==> config.mk <==
export PLATFORM = ihp-sg13g2
export DESIGN_NAME = mux_sched_flat
export DESIGN_NICKNAME = d
export VERILOG_FILES = /design/src/rtl/mux_sched_pkg.sv /design/src/rtl/mux_sched_if.sv /design/src/rtl/mux_rr_pick.sv /design/src/rtl/mux_sched.sv /design/src/flat_wrapper.sv
export SDC_FILE = /design/constraint.sdc
export NUM_CORES = 1
export LEC_CHECK = 0
export ABC_AREA = 1
export BUFFER_PORTS_ARGS = -buffer_cell sg13g2_buf_1
export CORE_UTILIZATION = 40
export CTS_CLUSTER_SIZE = 5
export DETAILED_ROUTE_END_ITERATION = 10
export GPL_ROUTABILITY_DRIVEN = 1
export PLACE_DENSITY_LB_ADDON = 0.08
export SLEW_MARGIN = 10
export SYNTH_ARGS = -nofsm -noshare
export SYNTH_HDL_FRONTEND = slang
export SYNTH_SLANG_ARGS = --single-unit
==> constraint.sdc <==
create_clock -name clock -period 2.35 [get_ports clock]
set_input_delay 0.47 -clock clock [delete_from_list [all_inputs] [get_ports clock]]
set_output_delay 0.47 -clock clock [all_outputs]
set_load 0.01 [all_outputs]
==> src/rtl/mux_sched_pkg.sv <==
// Shared types and constants for the three-requester burst scheduler.
package mux_sched_pkg;

  localparam int NUM_REQ = 3;
  localparam int BLEN_W  = 2;

  typedef logic [1:0] src_t;
  localparam src_t SRC_NONE = 2'd0;

  typedef enum logic {
    IDLE = 1'b0,
    BUSY = 1'b1
  } state_t;

  function automatic src_t next_src(input src_t k);
    return (k == 2'd3) ? 2'd1 : k + 2'd1;
  endfunction

  function automatic logic req_of(input logic [NUM_REQ-1:0] r, input src_t k);
    case (k)
      2'd1:    return r[0];
      2'd2:    return r[1];
      2'd3:    return r[2];
      default: return 1'b0;
    endcase
  endfunction

endpackage

==> src/rtl/mux_sched_if.sv <==
// Requester/grant/output bundle for mux_sched; the scheduler is the slave side.
interface mux_sched_if #(parameter int DATA_W = 4);
  logic              req1, req2, req3;
  logic [DATA_W-1:0] ip1, ip2, ip3;
  logic [1:0]        burst_len;
  logic              gnt1, gnt2, gnt3;
  logic              sel1, sel2, sel3;
  logic [DATA_W-1:0] mux_op;
  logic              op_valid;
  logic [1:0]        op_src;

  modport master (
    output req1, req2, req3, ip1, ip2, ip3, burst_len,
    input  gnt1, gnt2, gnt3, sel1, sel2, sel3, mux_op, op_valid, op_src
  );

  modport slave (
    input  req1, req2, req3, ip1, ip2, ip3, burst_len,
    output gnt1, gnt2, gnt3, sel1, sel2, sel3, mux_op, op_valid, op_src
  );
endinterface

==> src/rtl/mux_rr_pick.sv <==
// Combinational round-robin pick: first requester at or after ptr, wrapping 3 -> 1.
module mux_rr_pick
  import mux_sched_pkg::*;
(
  input  logic [NUM_REQ-1:0] req,
  input  src_t               ptr,
  output src_t               win
);

  src_t c0, c1, c2;

  always_comb begin
    c0  = ptr;
    c1  = next_src(c0);
    c2  = next_src(c1);
    win = SRC_NONE;
    // lowest priority first so the highest-priority hit overwrites
    if (req_of(req, c2)) win = c2;
    if (req_of(req, c1)) win = c1;
    if (req_of(req, c0)) win = c0;
  end

endmodule

==> src/rtl/mux_sched.sv <==
// Round-robin burst scheduler muxing three requesters onto one registered output.
//   state | meaning
//   IDLE  | no owner, arbitrate on any req
//   BUSY  | owner holds the channel until burst count reached or its req drops
module mux_sched
  import mux_sched_pkg::*;
#(
  parameter int DATA_W = 4
) (
  input  logic        clock,
  input  logic        reset_n,
  mux_sched_if.slave  bus
);

  state_t              state, state_nx;
  src_t                owner, owner_nx, ptr, ptr_nx, pick_ptr, win;
  logic [BLEN_W-1:0]   blen, blen_nx, cnt, cnt_nx;
  logic [NUM_REQ-1:0]  reqs;
  logic [DATA_W-1:0]   ip_sel;
  logic                own_req, accept, burst_end;

  assign reqs      = {bus.req3, bus.req2, bus.req1};
  assign own_req   = req_of(reqs, owner);
  assign accept    = (state == BUSY) && own_req;
  assign burst_end = (state == BUSY) && (!own_req || (cnt == blen));
  // at burst end the search starts after the owner, so the owner comes last
  assign pick_ptr  = (state == BUSY) ? next_src(owner) : ptr;

  mux_rr_pick u_pick (
    .req (reqs),
    .ptr (pick_ptr),
    .win (win)
  );

  always_ff @(posedge clock or negedge reset_n) begin
    if (!reset_n) begin
      state <= IDLE;
      owner <= SRC_NONE;
      ptr   <= 2'd1;
      blen  <= '0;
      cnt   <= '0;
    end else begin
      state <= state_nx;
      owner <= owner_nx;
      ptr   <= ptr_nx;
      blen  <= blen_nx;
      cnt   <= cnt_nx;
    end
  end

  always_comb begin
    state_nx = state;
    owner_nx = owner;
    ptr_nx   = ptr;
    blen_nx  = blen;
    cnt_nx   = cnt;
    case (state)
      IDLE: begin
        if (win != SRC_NONE) begin
          state_nx = BUSY;
          owner_nx = win;
          blen_nx  = bus.burst_len;
          cnt_nx   = '0;
        end
      end
      BUSY: begin
        if (accept) cnt_nx = cnt + 2'd1;
        if (burst_end) begin
          ptr_nx = next_src(owner);
          cnt_nx = '0;
          if (win != SRC_NONE) begin
            owner_nx = win;
            blen_nx  = bus.burst_len;
          end else begin
            state_nx = IDLE;
            owner_nx = SRC_NONE;
          end
        end
      end
      default: begin
        state_nx = IDLE;
        owner_nx = SRC_NONE;
      end
    endcase
  end

  always_comb begin
    case (owner)
      2'd1:    ip_sel = bus.ip1;
      2'd2:    ip_sel = bus.ip2;
      2'd3:    ip_sel = bus.ip3;
      default: ip_sel = '0;
    endcase
  end

  always_ff @(posedge clock or negedge reset_n) begin
    if (!reset_n) begin
      bus.mux_op   <= '0;
      bus.op_valid <= 1'b0;
      bus.op_src   <= SRC_NONE;
    end else if (accept) begin
      bus.mux_op   <= ip_sel;
      bus.op_valid <= 1'b1;
      bus.op_src   <= owner;
    end else begin
      bus.op_valid <= 1'b0;
    end
  end

  assign bus.gnt1 = (state == BUSY) && (owner == 2'd1);
  assign bus.gnt2 = (state == BUSY) && (owner == 2'd2);
  assign bus.gnt3 = (state == BUSY) && (owner == 2'd3);
  assign bus.sel1 = bus.gnt1;
  assign bus.sel2 = bus.gnt2;
  assign bus.sel3 = bus.gnt3;

endmodule

==> src/flat_wrapper.sv <==
// flat-port wrapper written by rule: the top's interface ports become plain ports
module mux_sched_flat import mux_sched_pkg::*;
#(
  parameter int DATA_W = 4
)
  (clock, reset_n, bus_req1, bus_req2, bus_req3, bus_ip1, bus_ip2, bus_ip3, bus_burst_len, bus_gnt1, bus_gnt2, bus_gnt3, bus_sel1, bus_sel2, bus_sel3, bus_mux_op, bus_op_valid, bus_op_src);
  mux_sched_if #(.DATA_W(DATA_W)) bus_i ();
  input  logic clock;
  input  logic reset_n;
  input wire logic [$bits(bus_i.req1)-1:0] bus_req1;
  input wire logic [$bits(bus_i.req2)-1:0] bus_req2;
  input wire logic [$bits(bus_i.req3)-1:0] bus_req3;
  input wire logic [$bits(bus_i.ip1)-1:0] bus_ip1;
  input wire logic [$bits(bus_i.ip2)-1:0] bus_ip2;
  input wire logic [$bits(bus_i.ip3)-1:0] bus_ip3;
  input wire logic [$bits(bus_i.burst_len)-1:0] bus_burst_len;
  output wire logic [$bits(bus_i.gnt1)-1:0] bus_gnt1;
  output wire logic [$bits(bus_i.gnt2)-1:0] bus_gnt2;
  output wire logic [$bits(bus_i.gnt3)-1:0] bus_gnt3;
  output wire logic [$bits(bus_i.sel1)-1:0] bus_sel1;
  output wire logic [$bits(bus_i.sel2)-1:0] bus_sel2;
  output wire logic [$bits(bus_i.sel3)-1:0] bus_sel3;
  output wire logic [$bits(bus_i.mux_op)-1:0] bus_mux_op;
  output wire logic [$bits(bus_i.op_valid)-1:0] bus_op_valid;
  output wire logic [$bits(bus_i.op_src)-1:0] bus_op_src;
  assign bus_i.req1 = bus_req1;
  assign bus_i.req2 = bus_req2;
  assign bus_i.req3 = bus_req3;
  assign bus_i.ip1 = bus_ip1;
  assign bus_i.ip2 = bus_ip2;
  assign bus_i.ip3 = bus_ip3;
  assign bus_i.burst_len = bus_burst_len;
  assign bus_gnt1 = bus_i.gnt1;
  assign bus_gnt2 = bus_i.gnt2;
  assign bus_gnt3 = bus_i.gnt3;
  assign bus_sel1 = bus_i.sel1;
  assign bus_sel2 = bus_i.sel2;
  assign bus_sel3 = bus_i.sel3;
  assign bus_mux_op = bus_i.mux_op;
  assign bus_op_valid = bus_i.op_valid;
  assign bus_op_src = bus_i.op_src;
  mux_sched #(.DATA_W(DATA_W)) u_core (.clock(clock), .reset_n(reset_n), .bus(bus_i));
endmodule
Yosys cells after proc, flatten, opt, wreduce, memory -nomap -nowiden:

Cells that the tools add are included.

* flip-flop bits (word level): 16
* bits of input ports: 19
* output and inout bits: 13
* bits in latches: 0
* bits in writable memories: 0
* memories kept: 0
* word-level logic and storage cells: 67
* ROM bits: 0

* bitwise operators: 1
* equal/unequal tests: 16
* mux-type cells: 27
* div/mod/pow operators: 0
* multipliers: 0
* order comparisons: 0
* reductions and logical operators: 11
* shift-type cells: 0
* add/sub/neg operators: 4

Operators by type and width (number)
* 2-bit two-way mux: 15
* 2-bit equality test (second input constant): 8
* 1-bit case mux with 3 select lines: 4
* 2-bit case mux with 2 select lines: 3
* 4-bit case mux with 3 select lines: 1
* 2-bit by 1-bit adder with 2-bit output (second input constant): 4
* 2-bit by 1-bit equality test with 1-bit output (second input constant): 4
* 2-bit AND reduction: 3
* 1-bit logical AND: 5
* 1-bit two-way mux: 3
* 3-bit != test (second input constant): 1
* 2-bit equality test: 1
* 2-bit by 1-bit != test with 1-bit output (second input constant): 1
* 2-bit != test (second input constant): 1
* 1-bit case mux with 2 select lines: 1
* 2-bit nonzero test: 1
* 1-bit zero test: 1
* 1-bit logical OR: 1
* 1-bit NOT: 1

Depth between registers and ports, before layout:

Gate-level depths: netlist of the first run.

* word-level depth: 16
* depth in mapped cells: 15
* gate-level depth less buffers: 15

Hierarchy:

Synthesis of the first run repeated with hierarchy kept, for this count alone.

* cells, all modules: 119
* area total of the unflattened synthesis: 1687.4 um^2

Modules (own cells, without submodules)
* mux_sched: times used 1, cells each 94, seq. area each 783.8 um^2, area each 1462.4 um^2
* mux_rr_pick: times used 1, cells each 25, seq. area each 0.0 um^2, area each 225.0 um^2

Worst setup path before layout of the first run:

OpenSTA, ideal clock, no wires.

* path type: flip-flop to flip-flop
* start point: register u_core.owner[0]
* end point: register u_core.owner[0]
* cell stages (with the launch flop): 14
* clock period less this slack: 1.183 ns
* setup time: 0.118 ns
* path slack: 1.167 ns
* arrival: 1.065 ns
* data required time: 2.232 ns
* path buffers: 0
* cell sequence: dfrbpq_1 -> xor2_1 -> nand2_2 -> nand2_2 -> nand2_2 -> inv_2 -> nor2b_2 -> nor2_2 -> nand2_2 -> inv_2 -> nand3_1 -> nand2_1 -> nand3_1 -> nand2_1

* longest elaborated chain between the ends: 16
* elaborated cells between the ends (all ways): 37
* classes of those cells: add/sub (3); eq/ne (14); mux (15); reduce/logical (5)

Ends and longest elaborated chain
* start: declaration: line mux_sched.sv:16 `src_t owner, owner_nx, ptr, ptr_nx, pick_ptr, win;`
* start signal: assignment: line mux_sched.sv:44 `owner <= owner_nx;`
* 2-bit by 1-bit adder with 2-bit output or 2-bit equality test (tied branches): line mux_sched_pkg.sv:16, mux_sched_pkg.sv:20
* 2-bit two-way mux: line mux_sched_pkg.sv:16 `return (k == 2'd3) ? 2'd1 : k + 2'd1;`
* 2-bit two-way mux: line mux_sched.sv:27 `assign pick_ptr = (state == BUSY) ? next_src(owner) : ptr;`
* 2-bit by 1-bit adder with 2-bit output or 2-bit equality test (tied branches): line mux_sched_pkg.sv:16, mux_sched_pkg.sv:20
* 2-bit two-way mux: line mux_sched_pkg.sv:16
* 2-bit by 1-bit adder with 2-bit output or 2-bit equality test (tied branches): line mux_sched_pkg.sv:16, mux_sched_pkg.sv:20
* 2-bit two-way mux: line mux_sched_pkg.sv:16
* 2-bit equality test or 2-bit by 1-bit equality test with 1-bit output (tied branches): line mux_sched_pkg.sv:20 `case (k)`
* 1-bit case mux with 3 select lines: line mux_sched_pkg.sv:20
* 2-bit two-way mux: line mux_rr_pick.sv:18 `if (req_of(req, c2)) win = c2;`
* 2-bit two-way mux: line mux_rr_pick.sv:19 `if (req_of(req, c1)) win = c1;`
* 2-bit two-way mux: line mux_rr_pick.sv:20 `if (req_of(req, c0)) win = c0;`
* 2-bit nonzero test: line mux_sched.sv:59, mux_sched.sv:71
* 2-bit two-way mux: line mux_sched.sv:71 `if (win != SRC_NONE) begin`
* 2-bit two-way mux: line mux_sched.sv:68 `if (burst_end) begin`
* 2-bit case mux with 2 select lines: line mux_sched.sv:57 `case (state)`

Several ways; a longest one is shown, not always the timed one. The select of a mux whose other input is x is not followed.
A chain may end at the register's enable or synchronous reset.

Worst setup path after layout of the first run:

* start point: register u_core.owner[0]
* end point: register u_core.blen[1]

* longest elaborated chain between the ends: 16
* elaborated cells between the ends (all ways): 34
* classes of those cells: add/sub (3); eq/ne (13); mux (14); reduce/logical (4)

Ends and longest elaborated chain
* 2-bit by 1-bit adder with 2-bit output or 2-bit equality test (tied branches): line mux_sched_pkg.sv:16, mux_sched_pkg.sv:20
* 2-bit two-way mux: line mux_sched_pkg.sv:16
* 2-bit two-way mux: line mux_sched.sv:27
* 2-bit by 1-bit adder with 2-bit output or 2-bit equality test (tied branches): line mux_sched_pkg.sv:16, mux_sched_pkg.sv:20
* 2-bit two-way mux: line mux_sched_pkg.sv:16
* 2-bit by 1-bit adder with 2-bit output or 2-bit equality test (tied branches): line mux_sched_pkg.sv:16, mux_sched_pkg.sv:20
* 2-bit two-way mux: line mux_sched_pkg.sv:16
* 2-bit equality test or 2-bit by 1-bit equality test with 1-bit output (tied branches): line mux_sched_pkg.sv:20
* 1-bit case mux with 3 select lines: line mux_sched_pkg.sv:20
* 2-bit two-way mux: line mux_rr_pick.sv:18
* 2-bit two-way mux: line mux_rr_pick.sv:19
* 2-bit two-way mux: line mux_rr_pick.sv:20
* 2-bit nonzero test: line mux_sched.sv:59, mux_sched.sv:71
* 2-bit two-way mux (2 in series)
* 2-bit case mux with 2 select lines
* end signal: assignment: line mux_sched.sv:46 `blen <= blen_nx;`
* end: declaration: line mux_sched.sv:17 `logic [BLEN_W-1:0] blen, blen_nx, cnt, cnt_nx;`

Several ways; a longest one is shown, not always the timed one. The select of a mux whose other input is x is not followed.

==> results of run 1 <==
-- sequential cells by signal, indices dropped and copies added (netlist names) --
signal,cells
u_core.blen,2
u_core.bus.mux_op,4
u_core.bus.op_src,2
u_core.bus.op_valid,1
u_core.cnt,2
u_core.owner,2
u_core.ptr,2
u_core.state,1
-- synth_stat cells --
master and n:
nand2b_1 1, inv_2 4, nor3_1 2, nor2b_2 2
dfrbpq_1 16, nor3_2 1, a21oi_1 7, a21oi_2 2
nor2_1 12, nand3_1 11, mux2_1 1, inv_4 1
nor2b_1 4, nor2_2 1, inv_1 10, buf_1 3
mux2_2 1, a221oi_1 4, and2_1 1, nand2_1 18
nand2_2 10, o21ai_1 6, xor2_1 3
-- worst max path at each step --
| stage | start | to | slack [ps] | depth (start not counted) |
|---|---|---|---|---|
| floorplan | u_core.owner[0] | u_core.owner[0] | 1170 | 13 |
| global placement | bus_req2 | u_core.owner[1] | 1020 | 8 |
| detailed placement | bus_req3 | u_core.bus.mux_op[0] | 1010 | 8 |
| CTS | u_core.owner[0] | u_core.blen[1] | 1000 | 12 |
| global route | u_core.state | u_core.owner[1] | 800 | 12 |
| finish | u_core.owner[0] | u_core.blen[1] | 1000 | 12 |
-- routing by layer --
layer | share of wire | wire length (µm)
Metal5 | 0 | 0
Metal4 | 0.025 | 84
Metal3 | 0.44 | 1510
Metal2 | 0.53 | 1830
-- critical path, stage by stage (launching register included) --
cell	delay [ps]
dfrbpq_1	270
nand2_2	160
nand2_2	50
nand2_2	60
inv_2	50
nand2_2	80
nand3_1	70
nand3_1	130
nand2_1	60
nand3_1	120
nand2_2	80
nand2_1	60
o21ai_1	40
-- metrics by stage --
step	hold WS (ps)	std cells	setup slack, ps	utilization
floorplan	266	121	1170	-
global placement	279	152	1020	0.468
detailed placement	288	152	1010	0.468
CTS	296	157	1000	0.479
global route	303	157	797	0.479
finish	292	157	996	0.479
-- cells by family after synthesis --
group / after synthesis
muxes: 2
AOI/OAI and AO/OA: 19
xor gates and xnor gates: 3
buffers and inverters: 18
and+or+nand+nor: 63
DFF: 16
-- cell type report --
type,count,area share
multi-input cells,87,0.417
flip-flops and latches,16,0.390
repair buffers,34,0.123
inverters,15,0.0470
clock buffers,5,0.0226
==> results.sh, run 1 <==
export IMPL_outcome="complete, no violations"
export IMPL_layout_nets=178
export IMPL_clkLatencyLatePin_ps=180
export IMPL_min_period_over_period=0.576
export IMPL_synth_xor_xnor_area_share=0.0251
export IMPL_layout_common_cells="buf_1 (34), nand2_1 (18), dfrbpq_1 (16)"
export IMPL_fillers=283
export IMPL_min_path_cells=2
export IMPL_yosys_warnings=1
export IMPL_ys_seq_area_frac=0.451
export IMPL_crit_type="flop to flop"
export IMPL_port_buffers=31
export IMPL_reg2reg_setup_slack_ps=1000
export IMPL_reg2reg_depth=12
export IMPL_ys_seq_elements=16
export IMPL_via_count=873
export IMPL_holdCritPathClass="flop to flop"
export IMPL_relSlewSlack=0.909
export IMPL_cts_buffers=5
export IMPL_well_tap_count=0
export IMPL_final_setup_tns_ps=0
export IMPL_skew_ps=5.46
export IMPL_diodes=0
export IMPL_hp_start="u_core.ptr[0]"
export IMPL_cts_repair_resized=0
export IMPL_hold_buffers=0
export IMPL_initial_utilization=0.414
export IMPL_ant_nets=0
export IMPL_cts_root_buf="buf_2"
export IMPL_ios=32
export IMPL_yosys_area_share_simple=0.317
export IMPL_synth_comb_area_leader="simple AND/OR/NAND/NOR gates"
export IMPL_areaGrowthSynthToFinish_pct=15.6
export IMPL_drive_gt1_frac=0.172
export IMPL_rows=17
export IMPL_synth_fp_nets=140
export IMPL_gr_usage_metal4=0
export IMPL_synthCells=121
export IMPL_cts_setup_buffers=0
export IMPL_drv_cap=0
export IMPL_cts_tree="done"
export IMPL_synth_top_cell_area_share=0.451
export IMPL_drv_fanout=0
export IMPL_grt_usage=0.0497
export IMPL_hpwl_um=2890
export IMPL_worstReg2RegStart="u_core.owner[0]"
export IMPL_die_area_um2=10200
export IMPL_yosysTopAreaCell="dfrbpq_1"
export IMPL_antenna_found_initial=0
export IMPL_grt_max_degree=9
export IMPL_rsz0062_at_grt="false"
export IMPL_via_per_inst=5.56
export IMPL_cts_max_level=2
export IMPL_multi_input_area_um2=838
export IMPL_drt_wl_total_um=3430
export IMPL_grt_pass1_wl_um=5490
export IMPL_placed_area_um2=1960
export IMPL_post_drt_wl_per_cell_um=21.8
export IMPL_worstPathRequired_ps=2400
export IMPL_die_h_um=101
export IMPL_tightest_slew_ps=227
export IMPL_crit_path_start_kind="flop"
export IMPL_use_metal3=0.0802
export IMPL_arrival_ps=1410
export IMPL_critical_path_max_fanout=7
export IMPL_grt_use_metal2=0.125
export IMPL_drcViolationCount=0
export IMPL_setup_viol=0
export IMPL_synthMuxAreaShare=0.0219
export IMPL_die_w_um=101
export IMPL_avgSynthCellArea_um2=14.4
export IMPL_clock_fmax_mhz=739
export IMPL_cts_sinks=16
export IMPL_coreArea_um2=4190
export IMPL_grt_pass1_vias=905
export IMPL_final_area_um2=2010
export IMPL_clk_pin_slew_worst_paths_ps=50
export IMPL_slew_violations=0
export IMPL_timing_rr_end="u_core.blen[1]"
export IMPL_synth_compound_area_share=0.118
export IMPL_busiest_layer="Metal2"
export IMPL_hold_viol=0
export IMPL_period_minus_slack_ps=1350
export IMPL_layout_commonest_cell="buf_1"
export IMPL_drt_initial_drc_count=78
export IMPL_synth_area_top_cells="dfrbpq_1 (45%), nand2_1 (7.5%), nand2_2 (6.3%)"
export IMPL_seq_area_um2=784
export IMPL_ctsLongestPathBuffers=2
export IMPL_grt_ovfl_total=0
export IMPL_drtPass1Iterations=4
export IMPL_synth_area_um2=1740
export IMPL_whs_endpoint="u_core.ptr[0]"
export IMPL_end_kind="flop"
export IMPL_synth_cell_types=23
export IMPL_gp_congestion=0.528
Power of run 1 is left out: the tool's default activity adds up to more than one toggle a clock period on the data nets, which glitch-free logic cannot reach.
==> run 2, diff against run 1 <==
--- a/config.mk
+++ b/config.mk
@@ -5,7 +5,7 @@
 export SDC_FILE = /design/constraint.sdc
 export NUM_CORES = 1
 export LEC_CHECK = 0
-export ABC_AREA = 1
+export ABC_AREA = 0
 export BUFFER_PORTS_ARGS = -buffer_cell sg13g2_buf_1
 export CORE_UTILIZATION = 40
 export CTS_CLUSTER_SIZE = 5
==> constraint.sdc (replaced) <==
create_clock -name clock -period 1.2 [get_ports clock]
set_input_delay 0.24 -clock clock [delete_from_list [all_inputs] [get_ports clock]]
set_output_delay 0.24 -clock clock [all_outputs]
set_load 0.01 [all_outputs]
==> run 2 against run 1 <==
Compared with the run above: sequential cell count unchanged; global-route usage hardly changed; area after synthesis is 5.2% lower; clock skew down 3.0 ps; first-iteration DRC count shrank 42%; worst hold slack worse by 51 ps; highest routed layer unchanged.
==> results.sh, run 2 <==
export IMPL_total_power_mw=2.21
export IMPL_post_drt_wl_per_cell_um=23.9
export IMPL_hold_buffers=0
export IMPL_slowest_delay_ps=230
export IMPL_layout_nets=153
export IMPL_place_ws_ps=123
export IMPL_ys_seq_elements=16
export IMPL_outcome="complete, no violations"
export IMPL_synthCells=96
export IMPL_period_minus_slack_ps=1080
export IMPL_cts_max_level=2
export IMPL_grt_pass1_vias=796
export IMPL_drcViolationCount=0
export IMPL_critical_path_max_fanout=6
export IMPL_layoutNonFillerInstCount=132
export IMPL_ant_nets=0
export IMPL_ios=32
export IMPL_synth_common_cells="dfrbpq_1 (16), mux2_1 (11), o21ai_1 (11)"
export IMPL_slew_violations=0
export IMPL_relSlewSlack=0.892
export IMPL_drt_initial_drc_count=45
export IMPL_die_area_um2=9840
export IMPL_ctsLongestPathBuffers=2
export IMPL_wl_metal2_um=1700
export IMPL_cts_setup_buffers=0
export IMPL_yosys_warnings=1
export IMPL_areaGrowthSynthToFinish_pct=15.0
export IMPL_holdCritPathClass="input pin to flop"
export IMPL_hold_viol=0
export IMPL_yosysMostFrequentCell="dfrbpq_1"
export IMPL_hpwl_um=2580
export IMPL_skew_ps=2.47
export IMPL_die_h_um=99.2
export IMPL_fin_hold_ws_ps=241
export IMPL_tightest_slew_ps=270
export IMPL_ys_seq_area_frac=0.476
export IMPL_final_setup_tns_ps=0
export IMPL_synth_cell_types=25
export IMPL_antenna_found_initial=0
export IMPL_grt_usage=0.0501
export IMPL_setup_viol=0
export IMPL_ys_flop_type="dfrbpq_1"
export IMPL_crit_type="flop to primary output"
export IMPL_layout_commonest_cell="buf_1"
export IMPL_cts_buffers=5
export IMPL_layout_common_cells="buf_1 (35), dfrbpq_1 (16), mux2_1 (11), o21ai_1 (11), nand2_1 (10)"
export IMPL_timing_final_ws_setup_ps=118
export IMPL_arrival_ps=840
export IMPL_drv_cap=0
export IMPL_crit_path_start_kind="flop"
export IMPL_synth_top_cell_area_share=0.476
export IMPL_synth_fp_nets=115
export IMPL_largest_reg_flops=4
export IMPL_gp_congestion=0.459
export IMPL_synth_area_um2=1650
export IMPL_initial_utilization=0.427
export IMPL_coreArea_um2=3860
export IMPL_drtPass1Iterations=4
export IMPL_cp_slowest_cell="dfrbpq_1"
export IMPL_drive_gt1_frac=0.129
export IMPL_yosysTopAreaCell="dfrbpq_1"
export IMPL_grt_max_degree=9
export IMPL_synth_area_top_cells="dfrbpq_1 (48%), mux2_1 (12%), o21ai_1 (6.1%)"
export IMPL_critPathBufInv=2
export IMPL_port_buffers=31
export IMPL_ir_drop_v=0.00520
export IMPL_via_count=733
export IMPL_path_cells="buf_2 -> nand2b_1 -> nor2_2 -> buf_1"
export IMPL_via_per_inst=5.55
export IMPL_cts_root_buf="buf_2"
export IMPL_dpl_cell_count=127
export IMPL_diodes=0
export IMPL_cts_sinks=16
export IMPL_min_period_over_period=0.901
export IMPL_powerDensity_nw_per_um2=1170
export IMPL_worstPathRequired_ps=960
export IMPL_drv_fanout=0
export IMPL_rows=16
export IMPL_grt_ovfl_total=0
export IMPL_grt_pass1_wl_um=5030
export IMPL_avgSynthCellArea_um2=17.2
export IMPL_well_tap_count=0
export IMPL_critical_path_top_delay_family="buffers and inverters"
export IMPL_largest_register="u_core.bus.mux_op"
export IMPL_clk_pin_slew_worst_paths_ps=50
export IMPL_clkLatencyLatePin_ps=180
export IMPL_end_kind="primary output"
export IMPL_power_leakage_nw=130
export IMPL_wl_metal4_um=35
export IMPL_rsz0062_at_grt="false"
export IMPL_wl_metal3_um=1420
export IMPL_clock_fmax_mhz=924
export IMPL_drt_wl_total_um=3160
export IMPL_die_w_um=99.2
export IMPL_cts_tree="done"
-- run 2: cell types whose count changed in the layout (fill, tap and decap cells not counted), sizes merged, moves of 4 or more --
| cell | change |
|---|---|
| mux2 | +10 |
| o21ai | +5 |
| inv | -10 |
| nand3 | -11 |
| a22oi | +5 |
| nor2 | -9 |
| a21oi | -4 |
| nand2 | -15 |
| a221oi | -4 |
-- run 2: final timing paths --
check | cells past startpoint | start | slack, ps | to
max | 4 | u_core.owner[0] | 120 | bus_sel1
min | 2 | bus_burst_len[1] | 240 | u_core.blen[1]
max reg2reg | 5 | u_core.owner[0] | 190 | u_core.owner[1]
min reg2reg | 2 | u_core.bus.mux_op[1] | 290 | u_core.bus.mux_op[1]
max in group asynchronous | 2 | reset_n | 660 | u_core.bus.op_src[1]
min in group asynchronous | 1 | reset_n | 260 | u_core.blen[1]
-- run 2: cells by family (layout without fill, tap and decap cells) --
logic type | after synthesis | after routing | synth area share
AO/OA/AOI/OAI | 22 | 22 | 0.132
AND/OR/NAND/NOR | 33 | 33 | 0.180
XOR/XNOR | 2 | 2 | 0.0176
multiplexers | 12 | 12 | 0.133
flip-flops | 16 | 16 | 0.476
buffers and inverters | 11 | 47 | 0.0617
-- run 2: cell type report --
type / instances / area [µm²]
clock buffer: 5 / 45.4
fill: 239 / 1970
inverter: 5 / 27.2
multi-input combinational: 69 / 766
sequential: 16 / 784
timing repair buffer: 37 / 272
-- run 2: per-stage QoR --
stage / cell area, µm² / utilization
after global routing: 1890 / 0.491
after CTS: 1890 / 0.490
after global placement: 1850 / 0.478
after detailed placement: 1850 / 0.478
after floorplan: 1650 / -
final: 1890 / 0.491
-- run 2: repair_timing --
item / in CTS / in global routing
endpoints found under the hold margin: 0 / 0
setup endpoints to repair: 0 / 2
gates resized for setup: 0 / 1
-- run 2: report_power, final --
group,switching [mW],internal (mW),total (mW)
clock,0.111,0.0822,0.194
combinational,0.430,0.444,0.874
sequential,0.109,1.03,1.14
total,0.650,1.56,2.21
-- run 2: worst reg2reg max path: cells and delay by family (launching register included) --
kind             cells  stage delay [ps]
flip-flops           1              230
AND/OR/NAND/NOR      2              170
multiplexers         3              510
-- run 2: per-layer routing --
| layer | share of wire | track usage | vias up |
|---|---|---|---|
| Metal3 | 0.45 | 0.0755 | 5 |
| Metal2 | 0.54 | 0.132 | 318 |
| Metal1 | - | - | 410 |
| Metal4 | 0.011 | 0 | 0 |
| Metal5 | 0 | 0 | - |
(Power assumes the default switching activity.)
==> run 3, diff against run 2 <==
--- a/config.mk
+++ b/config.mk
@@ -11,7 +11,7 @@
 export CTS_CLUSTER_SIZE = 5
 export DETAILED_ROUTE_END_ITERATION = 10
 export GPL_ROUTABILITY_DRIVEN = 1
-export PLACE_DENSITY_LB_ADDON = 0.08
+export PLACE_DENSITY = 0.68
 export SLEW_MARGIN = 10
 export SYNTH_ARGS = -nofsm -noshare
 export SYNTH_HDL_FRONTEND = slang
==> run 3 against run 2 <==
Compared with the run above: design area stayed put; utilization stayed put; final cell count stayed put; fmax hardly changed; via count is 3.4% higher; routed wire length is 2.7% lower; global-route usage is 0.18 points lower; sequential share of layout area stayed put; critical path type unchanged; highest routed layer unchanged.
==> results.sh, run 3 (synthesis gave the netlist of run 2 again) <==
export IMPL_largest_register="u_core.bus.mux_op"
export IMPL_setup_viol=0
export IMPL_worstReg2RegStart="u_core.owner[0]"
export IMPL_switchingPower_mw=0.646
export IMPL_p_int_mw=1.56
export IMPL_ant_nets=0
export IMPL_grt_max_degree=9
export IMPL_period_minus_slack_ps=1080
export IMPL_critical_path_max_fanout=8
export IMPL_cts_setup_buffers=0
export IMPL_ios=32
export IMPL_grt_pass1_wl_um=4980
export IMPL_skew_ps=6.83
export IMPL_hp_start="bus_burst_len[0]"
export IMPL_timing_rr_end="u_core.bus.mux_op[0]"
export IMPL_swShare=0.293
export IMPL_layout_common_cells="buf_1 (35), dfrbpq_1 (16), mux2_1 (11), o21ai_1 (11), nand2_1 (10)"
export IMPL_slew_violations=0
export IMPL_cts_tree="done"
export IMPL_drt_wl_total_um=3070
export IMPL_ctsLongestPathBuffers=2
export IMPL_drive_gt1_frac=0.129
export IMPL_relSlewSlack=0.895
export IMPL_post_drt_wl_per_cell_um=23.3
export IMPL_clkLatencyLatePin_ps=180
export IMPL_cts_sinks=16
export IMPL_crit_path_start_kind="flop"
export IMPL_final_area_um2=1890
export IMPL_dpl_cell_count=127
export IMPL_die_w_um=99.2
export IMPL_rows=16
export IMPL_reg2reg_depth=4
export IMPL_via_count=758
export IMPL_well_tap_count=0
export IMPL_cts_root_buf="buf_2"
export IMPL_drv_fanout=0
export IMPL_end_kind="primary output"
export IMPL_rsz0062_at_grt="false"
export IMPL_drcViolationCount=0
export IMPL_total_power_mw=2.21
export IMPL_grt_pass1_vias=810
export IMPL_seqPwrFrac=0.517
export IMPL_outcome="complete, no violations"
export IMPL_layout_nets=153
export IMPL_layout_commonest_cell="buf_1"
export IMPL_port_buffers=31
export IMPL_crit_type="flop to primary output"
export IMPL_drv_cap=0
export IMPL_initial_utilization=0.427
export IMPL_holdCritPathClass="input pin to flop"
export IMPL_tightest_slew_ps=264
export IMPL_clk_pin_slew_worst_paths_ps=50
export IMPL_diodes=0
export IMPL_cts_max_level=2
export IMPL_drt_initial_drc_count=46
export IMPL_via_per_inst=5.74
export IMPL_arrival_ps=840
export IMPL_drtPass1Iterations=4
export IMPL_hold_viol=0
export IMPL_grt_usage=0.0483
export IMPL_reg2reg_setup_slack_ps=200
export IMPL_multi_input_area_um2=766
export IMPL_antenna_found_initial=0
export IMPL_die_area_um2=9840
export IMPL_whs_endpoint="u_core.blen[0]"
export IMPL_min_path_cells=2
export IMPL_worstPathRequired_ps=960
export IMPL_seq_area_um2=784
export IMPL_largest_reg_flops=4
export IMPL_fillers=238
export IMPL_cts_buffers=5
export IMPL_clock_fmax_mhz=924
export IMPL_die_h_um=99.2
export IMPL_coreArea_um2=3860
export IMPL_timing_final_ws_setup_ps=117
export IMPL_power_share_clock=0.086
export IMPL_placed_area_um2=1840
export IMPL_place_ws_ps=108
export IMPL_power_leakage_nw=131
export IMPL_final_util=0.491
export IMPL_p_comb_frac=0.398
export IMPL_fin_hold_ws_ps=242
export IMPL_ir_drop_v=0.00740
export IMPL_grt_ovfl_total=0
export IMPL_powerDensity_nw_per_um2=1170
export IMPL_layoutNonFillerInstCount=132
export IMPL_areaGrowthSynthToFinish_pct=15.0
export IMPL_min_period_over_period=0.902
export IMPL_final_setup_tns_ps=0
export IMPL_gp_congestion=0.509
export IMPL_hpwl_um=2570
==> run 3: cell counts in the layout (fill, tap and decap cells not counted) <==
No cell type changed its count.
==> run 3: power groups by stage <==
| stage | logic [mW] | clock network [mW] | registers, mW |
|---|---|---|---|
| 3_3_place_gp | 0.850 | 0 | 1.15 |
| 6_report | 0.878 | 0.189 | 1.14 |
| 4_1_cts | 0.878 | 0.196 | 1.14 |
| 2_1_floorplan | 0.700 | 0 | 1.14 |
| 3_5_place_dp | 0.876 | 0 | 1.15 |
| 5_1_grt | 0.968 | 0.227 | 1.17 |
==> run 3: worst max-delay path by stage <==
stage	cells past startpoint	endpoint	startpoint	slack [ps]
floorplan	5	u_core.owner[1]	u_core.owner[0]	270
global placement	6	u_core.owner[1]	bus_req3	150
detailed placement	7	u_core.bus.mux_op[0]	bus_req3	110
CTS	4	bus_sel1	u_core.owner[0]	20
global route	4	bus_sel1	u_core.owner[0]	3
finish	3	bus_gnt2	u_core.owner[1]	120
==> run 3: repair_timing <==
action	CTS	global route
resized for setup	0	2
setup endpoints to repair	0	2
endpoints found under the hold margin	0	0
hold buffers	0	0
==> run 3: area by class of cell <==
type | count | share of cell area
clock buffers | 5 | 0.0239
inverters | 5 | 0.0144
multi-input cells | 69 | 0.404
flip-flops and latches | 16 | 0.414
repair buffers | 37 | 0.144
==> run 3: critical path, cell delays in order, from the launching register on <==
cell and delay [ps]:
dfrbpq_1 270, nor2b_2 170, and2_1 130, buf_1 110
==> run 3: routing by layer <==
metal	up-vias	share of wire	track usage	routed length [µm]
Metal2	328	0.50	0.123	1550
Metal4	0	0.030	0	92
Metal3	21	0.47	0.0759	1430
Metal5	-	0	0	0
Metal1	409	-	-	-
